## config.mk

```make
export PLATFORM = ihp-sg13g2
export DESIGN_NAME = timer_apb_arbiter_flat
export DESIGN_NICKNAME = d
export VERILOG_FILES = /design/src/rtl/timer_apb_arbiter_if.sv /design/src/rtl/timer_apb_arbiter.sv /design/src/flat_wrapper.sv
export SDC_FILE = /design/constraint.sdc
export NUM_CORES = 1
export LEC_CHECK = 0
export BUFFER_PORTS_ARGS = -buffer_cell sg13g2_buf_2
export CAP_MARGIN = 20
export CORE_MARGIN = 18
export CORE_UTILIZATION = 45
export DETAILED_ROUTE_END_ITERATION = 7
export PLACE_DENSITY = 0.77
export SYNTH_ARGS = -nofsm -noshare
export SYNTH_HDL_FRONTEND = slang
export SYNTH_SLANG_ARGS = --single-unit
export TNS_END_PERCENT = 20
```

## constraint.sdc

```tcl
create_clock -name pclk -period 0.8 [get_ports pclk]
set_input_delay 0.12 -clock pclk [delete_from_list [all_inputs] [get_ports pclk]]
set_output_delay 0.12 -clock pclk [all_outputs]
set_load 0.005 [all_outputs]
```

## src/rtl/timer_apb_arbiter_if.sv

```systemverilog
// Requester command/response bundle plus the APB master port of the arbiter.
// The master modport is the arbiter side; slave is the surrounding environment.
interface timer_apb_arbiter_if #(
    parameter int NREQ = 2
);
    logic [NREQ-1:0]   req_valid;
    logic [NREQ-1:0]   req_write;
    logic [NREQ*8-1:0] req_addr;
    logic [NREQ*8-1:0] req_wdata;
    logic [NREQ-1:0]   req_ready;
    logic [NREQ-1:0]   rsp_valid;
    logic [7:0]        rsp_rdata;
    logic              rsp_err;

    logic              psel;
    logic              penable;
    logic              pwrite;
    logic [7:0]        paddr;
    logic [7:0]        pwdata;
    logic [7:0]        prdata;
    logic              pready;
    logic              pslverr;

    modport master (
        input  req_valid, req_write, req_addr, req_wdata,
        input  prdata, pready, pslverr,
        output req_ready, rsp_valid, rsp_rdata, rsp_err,
        output psel, penable, pwrite, paddr, pwdata
    );

    modport slave (
        output req_valid, req_write, req_addr, req_wdata,
        output prdata, pready, pslverr,
        input  req_ready, rsp_valid, rsp_rdata, rsp_err,
        input  psel, penable, pwrite, paddr, pwdata
    );
endinterface

```

## src/rtl/timer_apb_arbiter.sv

```systemverilog
// Round-robin APB master sharing the timer register port among NREQ requesters.
// One SETUP+ACCESS transfer per grant; responses return only to the winner.
module timer_apb_arbiter #(
    parameter int NREQ    = 2,
    parameter int TIMEOUT = 16
) (
    input logic                 pclk,
    input logic                 presetn,
    timer_apb_arbiter_if.master bus
);
    localparam int LW = (NREQ > 1) ? $clog2(NREQ) : 1;
    localparam int TW = (TIMEOUT > 1) ? $clog2(TIMEOUT) : 1;
    localparam logic [LW-1:0] LAST_IDX = LW'(NREQ - 1);

    typedef enum logic [1:0] {
        IDLE   = 2'd0,
        SETUP  = 2'd1,
        ACCESS = 2'd2
    } state_t;

    state_t          state;
    logic [LW-1:0]   last;
    logic [LW-1:0]   owner;
    logic [TW-1:0]   cnt;

    logic            sel;
    logic            enable;
    logic            dir;
    logic [7:0]      addr;
    logic [7:0]      wdata;
    logic [NREQ-1:0] rsp_hit;
    logic [7:0]      rdata;
    logic            err;

    logic            gnt_any;
    logic [LW-1:0]   gnt_idx;
    logic [LW-1:0]   scan;

    // Scan last+1, last+2, ... with wrap; first pending requester wins.
    always_comb begin
        gnt_any = 1'b0;
        gnt_idx = '0;
        scan    = (last == LAST_IDX) ? '0 : last + 1'b1;
        for (int i = 0; i < NREQ; i++) begin
            if (!gnt_any && bus.req_valid[scan]) begin
                gnt_any = 1'b1;
                gnt_idx = scan;
            end
            scan = (scan == LAST_IDX) ? '0 : scan + 1'b1;
        end
    end

    assign bus.req_ready = (presetn && state == IDLE && gnt_any)
                         ? (NREQ'(1) << gnt_idx) : '0;

    always_ff @(posedge pclk or negedge presetn) begin
        if (!presetn) begin
            state   <= IDLE;
            last    <= LAST_IDX;
            owner   <= '0;
            cnt     <= '0;
            sel     <= 1'b0;
            enable  <= 1'b0;
            dir     <= 1'b0;
            addr    <= 8'h00;
            wdata   <= 8'h00;
            rsp_hit <= '0;
            rdata   <= 8'h00;
            err     <= 1'b0;
        end else begin
            rsp_hit <= '0;
            unique case (state)
                IDLE: begin
                    if (gnt_any) begin
                        owner <= gnt_idx;
                        last  <= gnt_idx;
                        dir   <= bus.req_write[gnt_idx];
                        addr  <= bus.req_addr[{gnt_idx, 3'b000} +: 8];
                        wdata <= bus.req_wdata[{gnt_idx, 3'b000} +: 8];
                        sel   <= 1'b1;
                        state <= SETUP;
                    end
                end
                SETUP: begin
                    enable <= 1'b1;
                    cnt    <= '0;
                    state  <= ACCESS;
                end
                ACCESS: begin
                    if (bus.pready) begin
                        sel     <= 1'b0;
                        enable  <= 1'b0;
                        rsp_hit <= NREQ'(1) << owner;
                        rdata   <= dir ? 8'h00 : bus.prdata;
                        err     <= bus.pslverr;
                        state   <= IDLE;
                    end else if (cnt == TW'(TIMEOUT - 1)) begin
                        // Slave never answered: abort with an error response.
                        sel     <= 1'b0;
                        enable  <= 1'b0;
                        rsp_hit <= NREQ'(1) << owner;
                        rdata   <= 8'h00;
                        err     <= 1'b1;
                        state   <= IDLE;
                    end else begin
                        cnt <= cnt + 1'b1;
                    end
                end
                default: begin
                    sel    <= 1'b0;
                    enable <= 1'b0;
                    state  <= IDLE;
                end
            endcase
        end
    end

    assign bus.psel      = sel;
    assign bus.penable   = enable;
    assign bus.pwrite    = dir;
    assign bus.paddr     = addr;
    assign bus.pwdata    = wdata;
    assign bus.rsp_valid = rsp_hit;
    assign bus.rsp_rdata = rdata;
    assign bus.rsp_err   = err;
endmodule
```

## src/flat_wrapper.sv

```systemverilog
// flat-port wrapper written by rule: the top's interface ports become plain ports
module timer_apb_arbiter_flat 
#(
    parameter int NREQ    = 2,
    parameter int TIMEOUT = 16
)
  (pclk, presetn, bus_req_valid, bus_req_write, bus_req_addr, bus_req_wdata, bus_prdata, bus_pready, bus_pslverr, bus_req_ready, bus_rsp_valid, bus_rsp_rdata, bus_rsp_err, bus_psel, bus_penable, bus_pwrite, bus_paddr, bus_pwdata);
  timer_apb_arbiter_if #(.NREQ(NREQ)) bus_i ();
  input logic pclk;
  input logic presetn;
  input wire logic [$bits(bus_i.req_valid)-1:0] bus_req_valid;
  input wire logic [$bits(bus_i.req_write)-1:0] bus_req_write;
  input wire logic [$bits(bus_i.req_addr)-1:0] bus_req_addr;
  input wire logic [$bits(bus_i.req_wdata)-1:0] bus_req_wdata;
  input wire logic [$bits(bus_i.prdata)-1:0] bus_prdata;
  input wire logic [$bits(bus_i.pready)-1:0] bus_pready;
  input wire logic [$bits(bus_i.pslverr)-1:0] bus_pslverr;
  output wire logic [$bits(bus_i.req_ready)-1:0] bus_req_ready;
  output wire logic [$bits(bus_i.rsp_valid)-1:0] bus_rsp_valid;
  output wire logic [$bits(bus_i.rsp_rdata)-1:0] bus_rsp_rdata;
  output wire logic [$bits(bus_i.rsp_err)-1:0] bus_rsp_err;
  output wire logic [$bits(bus_i.psel)-1:0] bus_psel;
  output wire logic [$bits(bus_i.penable)-1:0] bus_penable;
  output wire logic [$bits(bus_i.pwrite)-1:0] bus_pwrite;
  output wire logic [$bits(bus_i.paddr)-1:0] bus_paddr;
  output wire logic [$bits(bus_i.pwdata)-1:0] bus_pwdata;
  assign bus_i.req_valid = bus_req_valid;
  assign bus_i.req_write = bus_req_write;
  assign bus_i.req_addr = bus_req_addr;
  assign bus_i.req_wdata = bus_req_wdata;
  assign bus_i.prdata = bus_prdata;
  assign bus_i.pready = bus_pready;
  assign bus_i.pslverr = bus_pslverr;
  assign bus_req_ready = bus_i.req_ready;
  assign bus_rsp_valid = bus_i.rsp_valid;
  assign bus_rsp_rdata = bus_i.rsp_rdata;
  assign bus_rsp_err = bus_i.rsp_err;
  assign bus_psel = bus_i.psel;
  assign bus_penable = bus_i.penable;
  assign bus_pwrite = bus_i.pwrite;
  assign bus_paddr = bus_i.paddr;
  assign bus_pwdata = bus_i.pwdata;
  timer_apb_arbiter #(.NREQ(NREQ), .TIMEOUT(TIMEOUT)) u_core (.pclk(pclk), .presetn(presetn), .bus(bus_i));
endmodule
```

==> run_results.csv, run 1 <==
group,metric,value,unit
timing,finalSetupViolCount,31,
cells_and_area,final_area,0.00491,mm^2
cells_and_area,nFillCells,405,
clock_tree,root_buffer,"buf_4",
setup_path,cpMaxStageDelayCell,"dfrbpq_2",
setup_path,criticalPathCategory,"reg2out",
synth,synthDominantCellAreaShare,53.1,%
cells_and_area,final_common_cell,"buf_2",
routing,dr_wl_metal4,136,um
timing,period_minus_slack,1.06,ns
routing,antenna_left,0,
floorplan,fp.dieArea,0.0155,mm^2
timing,slew_headroom,93.2,%
setup_path,end_kind,"primary output",
place,gp_congestion,0.541,
synth,yosysTopAreaCell,"dfrbpq_1",
cells_and_area,final_layout_size_suffix_gt1_share,38.8,%
floorplan,initial_core_util,45.9,%
global_routing,antenna_found_initial,0,
timing,postLayoutSetupSlackWorst,-0.258,ns
clock_tree,hold_buffers,0,
timing,holdWs,0.0728,ns
clock_tree,clock_sinks,38,
synth,syn_nets,258,
routing,routed-via-count,1961,
setup_path,worstPathArrival,0.94,ns
global_routing,grt_max_degree,9,
synth,ys_types,25,
synth,ys_ff_latch,38,
timing,final_hold_viol_count,0,
cells_and_area,final_cell_mix,"buf_2, dfrbpq_1, nand4_1, o21ai_1, buf_1",
floorplan,io_pins,80,
global_routing,grt_pass1_vias,2006,
synth,synthTopCellsByArea,"dfrbpq_1, nand4_1, o21ai_1, nand3_1, nand2b_1",
timing,grt_setup_unrepaired,"true",
cells_and_area,insertedDiodeCount,0,
routing,drt-wirelength-per-cell,24.8,um
place,port-buffer-count,79,
routing,wl_metal2,4860,um
setup_path,critPathMaxFanout,4,
routing,detail_route.wirelength,8450,um
global_routing,grtUsageTotal,7.39,%
place,hpwl,6500,um
pwr,max-vdd-ir-drop,0.0172,V
clock_tree,clk-insertion-delay-late,0.23,ns
floorplan,die_w,124,um
clock_tree,htree_levels,3,
status,violations,"negative setup slack",
floorplan,rows,23,
floorplan,taps,0,
timing,slew_violations,0,
routing,via_per_inst,5.77,
setup_path,cp-start-kind,"register",
timing,worst_pin_slew,0.171,ns
timing,drv_fanout,0,
pwr,power_density,1620,mW/mm^2
status,outcome,"finished, violations left",
pwr,power.leakage,204,nW
routing,drc,0,
clock_tree,clockBufferDepth,2,
min_path,hp-class,"in2reg",
setup_path,slowest_delay,0.19,ns
pwr,p_total,7.97,mW
setup_path,cp_cell_sequence,"nor2_2, buf_8, nand3_1, nor2_1, buf_2",
timing,min_period_over_period,132,%
synth,syn_inst,210,
cells_and_area,area_growth,39.9,%
routing,wl_metal3,3450,um
synth,synth_warnings,1,
clock_tree,cts.clk_slew.worst_paths,0.04,ns
job,cap_violations,0,
place,place_area,0.00455,mm^2
global_routing,grt_pass1_wl,12800,um
synth,netlist_area,0.00351,mm^2
synth,syn_area_per_cell,16.7,um^2
global_routing,overflow,0,
floorplan,coreArea,0.00764,mm^2
floorplan,die_h,124,um
setup_path,required,0.68,ns
clock_tree,cts_tree,"done",
routing,first_pass_iters,4,
clock_tree,numCtsBuffers,9,
timing,fmax,945,MHz
timing,skew,0.00551,ns
routing,dr.first_iter.drc_count,108,
synth,ys_seq_area_share,53.1,%
cells_and_area,finalNetCount,388,
[metal layers]
metal	track usage, %	part of all wire, %
Metal5	0	0
Metal4	0	1.6
Metal3	10.8	41
Metal2	20.0	58
[flip-flops by register name, indices dropped and copies added (netlist names)]
name                  flops
u_core.last               1
u_core.bus.rsp_valid      2
u_core.state              2
u_core.cnt                4
u_core.bus.pwrite         1
u_core.owner              1
u_core.bus.penable        1
u_core.bus.psel           1
u_core.bus.rsp_err        1
u_core.bus.pwdata         8
u_core.bus.paddr          8
u_core.bus.rsp_rdata      8
[synthesized netlist by cell type (all sizes together)]
cell    instances
and2            2
a22oi           4
a21oi           2
a221oi          1
or2             1
nor2           10
buf            18
nand3          20
nand2          14
nand4          35
nand2b         11
dfrbpq         38
o21ai          31
nand3b          1
nor2b           9
mux2            1
inv            10
and4            1
a21o            1
[what timing repair did]
action / 4_1_cts / 5_1_grt
gates resized for setup: 13 / 14
pin swaps: 3 / 40
setup buffers: 9 / 3
setup endpoints to repair: 24 / 38
[cell type report]
| class | count | area, um^2 | share of cell area (%) |
|---|---|---|---|
| Sequential cell | 38 | 1870 | 38.0 |
| Timing Repair Buffer | 137 | 1460 | 29.7 |
| Multi-Input combinational cell | 144 | 1390 | 28.2 |
| Clock buffer | 9 | 131 | 2.66 |
| Inverter | 10 | 58.1 | 1.18 |
| Clock inverter | 2 | 10.9 | 0.222 |
[worst max-delay path: cells and delay by family (launching register included)]
family | cells | cell delay (ns)
flops | 1 | 0.19
buf+inv | 2 | 0.19
simple gates | 3 | 0.33
[path summary, 6_finish.rpt]
kind                                           end  cells past startpoint            start  slack [ns]
max in group asynchronous  u_core.bus.rsp_rdata[3]                      3          presetn        0.39
min                             u_core.bus.rsp_err                      3      bus_pslverr        0.07
max reg2reg                    u_core.bus.paddr[5]                      6  u_core.state[1]       -0.14
min reg2reg                u_core.bus.rsp_valid[0]                      1     u_core.owner        0.26
max                               bus_req_ready[0]                      5  u_core.state[0]       -0.26
min in group asynchronous      u_core.bus.paddr[6]                      1          presetn        0.12
[power breakdown]
| part | switching (mW) | internal [mW] | total (mW) |
|---|---|---|---|
| registers | 0.267 | 3.72 | 3.99 |
| clock network | 0.434 | 0.419 | 0.853 |
| logic | 1.39 | 1.74 | 3.13 |
| total | 2.09 | 5.88 | 7.97 |
[through the flow]
step	setup slack, ns	cells	TNS [ns]	util [%]
floorplan	0.0156	210	0	-
global placement	-0.0125	319	-0.0305	59.6
detailed placement	-0.0331	319	-0.209	59.6
CTS	-0.164	337	-2.65	62.9
global route	-0.347	340	-5.34	64.3
finish	-0.258	340	-3.31	64.3
[logic make-up (layout without fill, tap and decap cells)]
kind of cell	after synthesis	in the layout	synth area share, %
compound gates	39	39	10.5
buf+inv	28	158	7.76
flops	38	38	53.1
mux	1	1	0.517
simple gates	104	104	28.1
Power figures use the tool's default switching activity.
==> run 2, diff against run 1 <==
- GPL_TIMING_DRIVEN: unset -> 0
==> run_results.csv, run 2 (synthesized netlist as in run 1, its figures left out) <==
group,metric,value,unit
floorplan,fp.dieArea,0.0155,mm^2
cells_and_area,final_layout_size_suffix_gt1_share,39.1,%
routing,antenna_left,0,
global_routing,grt_pass1_wl,14000,um
cells_and_area,insertedDiodeCount,0,
timing,worst_pin_slew,0.265,ns
routing,wl_metal2,5000,um
floorplan,taps,0,
timing,finalSetupViolCount,34,
global_routing,overflow,0,
cells_and_area,area_growth,42.7,%
cells_and_area,finalNetCount,391,
pwr,power_density,1640,mW/mm^2
routing,first_pass_iters,4,
timing,slew_headroom,89.5,%
floorplan,die_h,124,um
global_routing,antenna_found_initial,0,
timing,tns,-4.62,ns
floorplan,io_pins,80,
timing,holdWs,0.0810,ns
routing,wl_metal3,3780,um
routing,via_per_inst,5.94,
clock_tree,root_buffer,"buf_4",
clock_tree,cts_tree,"done",
global_routing,grtUsageTotal,8.13,%
routing,dr_wl_metal4,257,um
setup_path,end_kind,"primary output",
cells_and_area,fin_cells,343,
status,outcome,"finished, violations left",
place,port-buffer-count,79,
setup_path,worstPathArrival,1.02,ns
pwr,max-vdd-ir-drop,0.0149,V
setup_path,critPathMaxFanout,3,
pwr,power.leakage,203,nW
cells_and_area,utilization,65.6,%
timing,skew,0.00436,ns
global_routing,grt_pass1_vias,2136,
routing,detail_route.wirelength,9040,um
min_path,hp-class,"in2reg",
setup_path,cp-start-kind,"register",
status,violations,"negative setup slack",
cells_and_area,final_cell_mix,"buf_2, nand4_1, o21ai_1, dfrbpq_1, buf_1",
timing,grt_setup_unrepaired,"true",
setup_path,required,0.68,ns
timing,period_minus_slack,1.14,ns
timing,slew_violations,0,
clock_tree,numCtsBuffers,9,
cells_and_area,final_common_cell,"buf_2",
timing,postLayoutSetupSlackWorst,-0.337,ns
routing,routed-via-count,2036,
floorplan,coreArea,0.00764,mm^2
timing,fmax,879,MHz
floorplan,die_w,124,um
place,gp_congestion,0.540,
floorplan,initial_core_util,45.9,%
floorplan,rows,23,
place,dp.cells,313,
timing,min_period_over_period,142,%
clock_tree,htree_levels,3,
routing,dr.first_iter.drc_count,146,
clock_tree,clockBufferDepth,2,
global_routing,grt_max_degree,9,
job,cap_violations,0,
routing,drc,0,
timing,final_hold_viol_count,0,
clock_tree,clock_sinks,38,
routing,drt-wirelength-per-cell,26.4,um
place,hpwl,6630,um
setup_path,criticalPathCategory,"reg2out",
clock_tree,clk-insertion-delay-late,0.22,ns
timing,drv_fanout,0,
clock_tree,cts.clk_slew.worst_paths,0.04,ns
[run 2: power breakdown]
group | internal [mW] | total, mW | switching [mW]
Clock | 0.419 | 0.849 | 0.430
Combinational | 1.89 | 3.36 | 1.48
Sequential | 3.73 | 4.01 | 0.278
Total | 6.03 | 8.22 | 2.18
[run 2: metrics by stage]
stage	worst slack, ns	area [um^2]	total power, mW
3_3_place_gp	-0.163	4230	6.27
6_report	-0.337	5010	8.22
3_5_place_dp	-0.628	4400	6.46
5_1_grt	-0.428	5010	8.68
2_1_floorplan	0.0156	3510	5.32
4_1_cts	-0.360	4930	8.03
[run 2: metal layers]
metal	vias to the layer above	GRT usage [%]	part of all wire (%)
Metal1	1053	-	-
Metal2	938	21.6	55
Metal3	45	12.1	42
Metal4	0	0	2.8
Metal5	-	0	0
[run 2: path summary, 6_finish.rpt]
path / startpoint / endpoint / slack [ns] / cells after the start
worst max-delay path: u_core.last / bus_req_ready[1] / -0.34 / 7
worst min-delay path: bus_pslverr / u_core.bus.rsp_err / 0.08 / 3
worst max register to register: u_core.last / u_core.last / -0.28 / 10
worst min register to register: u_core.owner / u_core.bus.rsp_valid[0] / 0.28 / 1
max in group asynchronous: presetn / u_core.bus.pwdata[1] / 0.14 / 3
min in group asynchronous: presetn / u_core.state[1] / 0.09 / 1
[run 2: layout make-up]
cell class / instances / area [um^2]
Inverter: 10 / 56.2
Sequential cell: 38 / 1870
Multi-Input combinational cell: 144 / 1390
Clock buffer: 9 / 131
Clock inverter: 2 / 10.9
Buffer: 17 / 307
Fill cell: 386 / 2630
Timing Repair Buffer: 123 / 1240
[run 2: timing repair]
item | CTS | global route
pin swaps | 10 | 26
setup endpoints to repair | 38 | 40
setup buffers | 23 | 2
hold buffers | 0 | 0
gates resized for setup | 41 | 19
[run 2: critical path: stages (launching register included)]
cell and delay [ns]:
dfrbpq_2 0.20, nand2b_2 0.11, buf_8 0.08, buf_8 0.06, buf_8 0.06, nand3_1 0.09, nor2_1 0.09, buf_2 0.10
==> run 3, diff against run 2 <==
- ABC_AREA: unset -> 1
- CORE_UTILIZATION: 45 -> 44
==> run_results.csv, run 3 <==
group,metric,value,unit
routing,routed-via-count,1667,
setup_path,worstSetupEndpoint,"bus_req_ready[1]",
routing,detail_route.wirelength,7570,um
synth,yosysTopAreaCell,"dfrbpq_1",
clock_tree,cts.clk_slew.worst_paths,0.04,ns
global_routing,antenna_found_initial,0,
timing,postLayoutSetupSlackWorst,-0.354,ns
global_routing,grt_pass1_vias,1817,
timing,finalSetupViolCount,40,
setup_path,crit_buf_inv,5,
synth,ys_seq_area_share,59.2,%
setup_path,cp_cell_sequence,"nor2_2, o21ai_1, nor2_2, buf_8, buf_16, buf_16, inv_8, nor2_2, buf_2",
cells_and_area,area_growth,51.4,%
routing,via_per_inst,4.96,
global_routing,grtUsageTotal,7.44,%
clock_tree,htree_levels,3,
cells_and_area,final_common_cell,"buf_2",
setup_path,cpMaxStageDelayCell,"dfrbpq_2",
cells_and_area,finalNetCount,379,
floorplan,io_pins,80,
global_routing,grt_max_degree,9,
setup_path,critPathMaxFanout,3,
floorplan,coreArea,0.00699,mm^2
timing,worst_pin_slew,0.356,ns
timing,drv_fanout,0,
routing,drt-wirelength-per-cell,22.5,um
floorplan,die_w,121,um
min_path,hp-class,"in2reg",
timing,slew_violations,0,
clock_tree,cts_tree,"done",
timing,slew_headroom,85.8,%
job,cap_violations,0,
place,gp_congestion,0.545,
synth,syn_inst,188,
setup_path,cp-start-kind,"register",
cells_and_area,insertedDiodeCount,0,
routing,first_pass_iters,4,
setup_path,crit_family,"buffers and inverters",
setup_path,end_kind,"primary output",
clock_tree,hold_buffers,0,
synth,synth.top_cells.by_count,"dfrbpq_1, nand2_1, inv_1",
place,place_ws,-0.589,ns
synth,synth_warnings,1,
status,outcome,"finished, violations left",
setup_path,required,0.68,ns
setup_path,path_depth,9,
synth,ys_types,20,
status,violations,"negative setup slack",
timing,period_minus_slack,1.15,ns
routing,dr.first_iter.drc_count,100,
place,port-buffer-count,79,
timing,fmax,866,MHz
setup_path,critPathLaunch,"u_core.state[0]",
floorplan,taps,0,
timing,final_hold_viol_count,0,
clock_tree,clk-insertion-delay-late,0.22,ns
clock_tree,clockBufferDepth,2,
global_routing,overflow,0,
setup_path,criticalPathCategory,"reg2out",
setup_path,critPathMostFrequentCell,"nor2_2",
timing,min_period_over_period,144,%
cells_and_area,nFillCells,348,
floorplan,die_h,121,um
setup_path,r2r_setup_slack,-0.29,ns
synth,syn_area_per_cell,16.7,um^2
pwr,max-vdd-ir-drop,0.0264,V
clock_tree,numCtsBuffers,9,
synth,syn_nets,236,
floorplan,rows,22,
synth,yosysMostFrequentCell,"dfrbpq_1",
setup_path,slowest_delay,0.20,ns
cells_and_area,final_cell_mix,"buf_2, buf_1, dfrbpq_1, inv_1, nand3_1",
pwr,power_density,1600,mW/mm^2
clock_tree,clock_sinks,38,
place,hpwl,5410,um
cells_and_area,final_layout_size_suffix_gt1_share,45.2,%
setup_path,reg2reg_to,"u_core.bus.paddr[4]",
setup_path,r2r_start,"u_core.state[0]",
timing,grt_setup_unrepaired,"true",
pwr,p_total,7.61,mW
global_routing,grt_pass1_wl,11600,um
clock_tree,root_buffer,"buf_4",
synth,synthTopCellsByArea,"dfrbpq_1, nand3_1, nand2_1, o21ai_1, inv_1",
floorplan,initial_core_util,45.0,%
synth,synthDominantCellAreaShare,59.2,%
routing,drc,0,
pwr,power.leakage,175,nW
synth,dominantRegCellSynth,"dfrbpq_1",
timing,skew,0.00770,ns
floorplan,fp.dieArea,0.0145,mm^2
routing,antenna_left,0,
setup_path,r2r_cells,11,
setup_path,worstPathArrival,1.03,ns
synth,netlist_area,0.00314,mm^2
synth,ys_ff_latch,38,
==> run 3: cell type report <==
| type | instances | area (um^2) | share of cell area [%] |
|---|---|---|---|
| plain buffers | 5 | 125 | 2.63 |
| clock buffers | 14 | 167 | 3.51 |
| clock inverters | 2 | 10.9 | 0.229 |
| inverters | 29 | 185 | 3.89 |
| multi-input cells | 116 | 1090 | 22.8 |
| flip-flops and latches | 38 | 1870 | 39.3 |
| repair buffers | 132 | 1320 | 27.6 |
==> run 3: metal layers <==
layer	routed length, um	up-vias	track usage (%)	share of wire, %
Metal1	-	935	-	-
Metal2	4160	711	19.6	55
Metal4	133	0	0	1.8
Metal3	3280	21	11.2	43
Metal5	0	-	0	0
==> run 3: stage by stage <==
stage | hold WS [ns] | utilization, % | std cells | setup TNS, ns | instance area [um^2]
2_1_floorplan | 0.217 | - | 188 | -0.958 | 3150
6_report | 0.0624 | 68.1 | 336 | -7.93 | 4760
4_1_cts | 0.0531 | 65.8 | 329 | -8.20 | 4600
5_1_grt | 0.0411 | 68.1 | 336 | -11.32 | 4760
3_5_place_dp | 0.248 | 56.8 | 281 | -16.62 | 3970
3_3_place_gp | 0.241 | 55.4 | 267 | -6.60 | 3870
==> run 3: repair_timing <==
item                                    CTS  global route
pin swaps                                12             4
endpoints found under the setup margin   48            40
setup buffers                            33            12
gates resized for setup                  41            18
==> run 3: worst min path at each step <==
stage,from,end,slack (ns),cells after the start
3_5_place_dp,u_core.owner,u_core.bus.rsp_valid[0],0.25,1
6_report,bus_req_wdata[5],u_core.bus.pwdata[5],0.06,3
2_1_floorplan,presetn,u_core.bus.paddr[0],0.22,0
5_1_grt,bus_req_wdata[2],u_core.bus.pwdata[2],0.04,3
3_3_place_gp,u_core.owner,u_core.bus.rsp_valid[0],0.24,1
4_1_cts,bus_req_wdata[5],u_core.bus.pwdata[5],0.05,3
==> run 3: report_power, final <==
group / switching, mW / internal, mW
Combinational: 1.19 / 1.48
Sequential: 0.268 / 3.73
Clock: 0.457 / 0.490
==> run 3: logic make-up after synthesis <==
logic type | share of synthesized area (%)
buf+inv | 7.56
compound gates | 9.63
flops | 59.2
simple gates | 23.6
==> run 3: worst register-to-register path, delay by kind of cell, from the launching register on <==
kind,cells,stage delay (ns)
simple gates,2,0.17
buf+inv,6,0.42
flops,1,0.20
compound gates,3,0.19
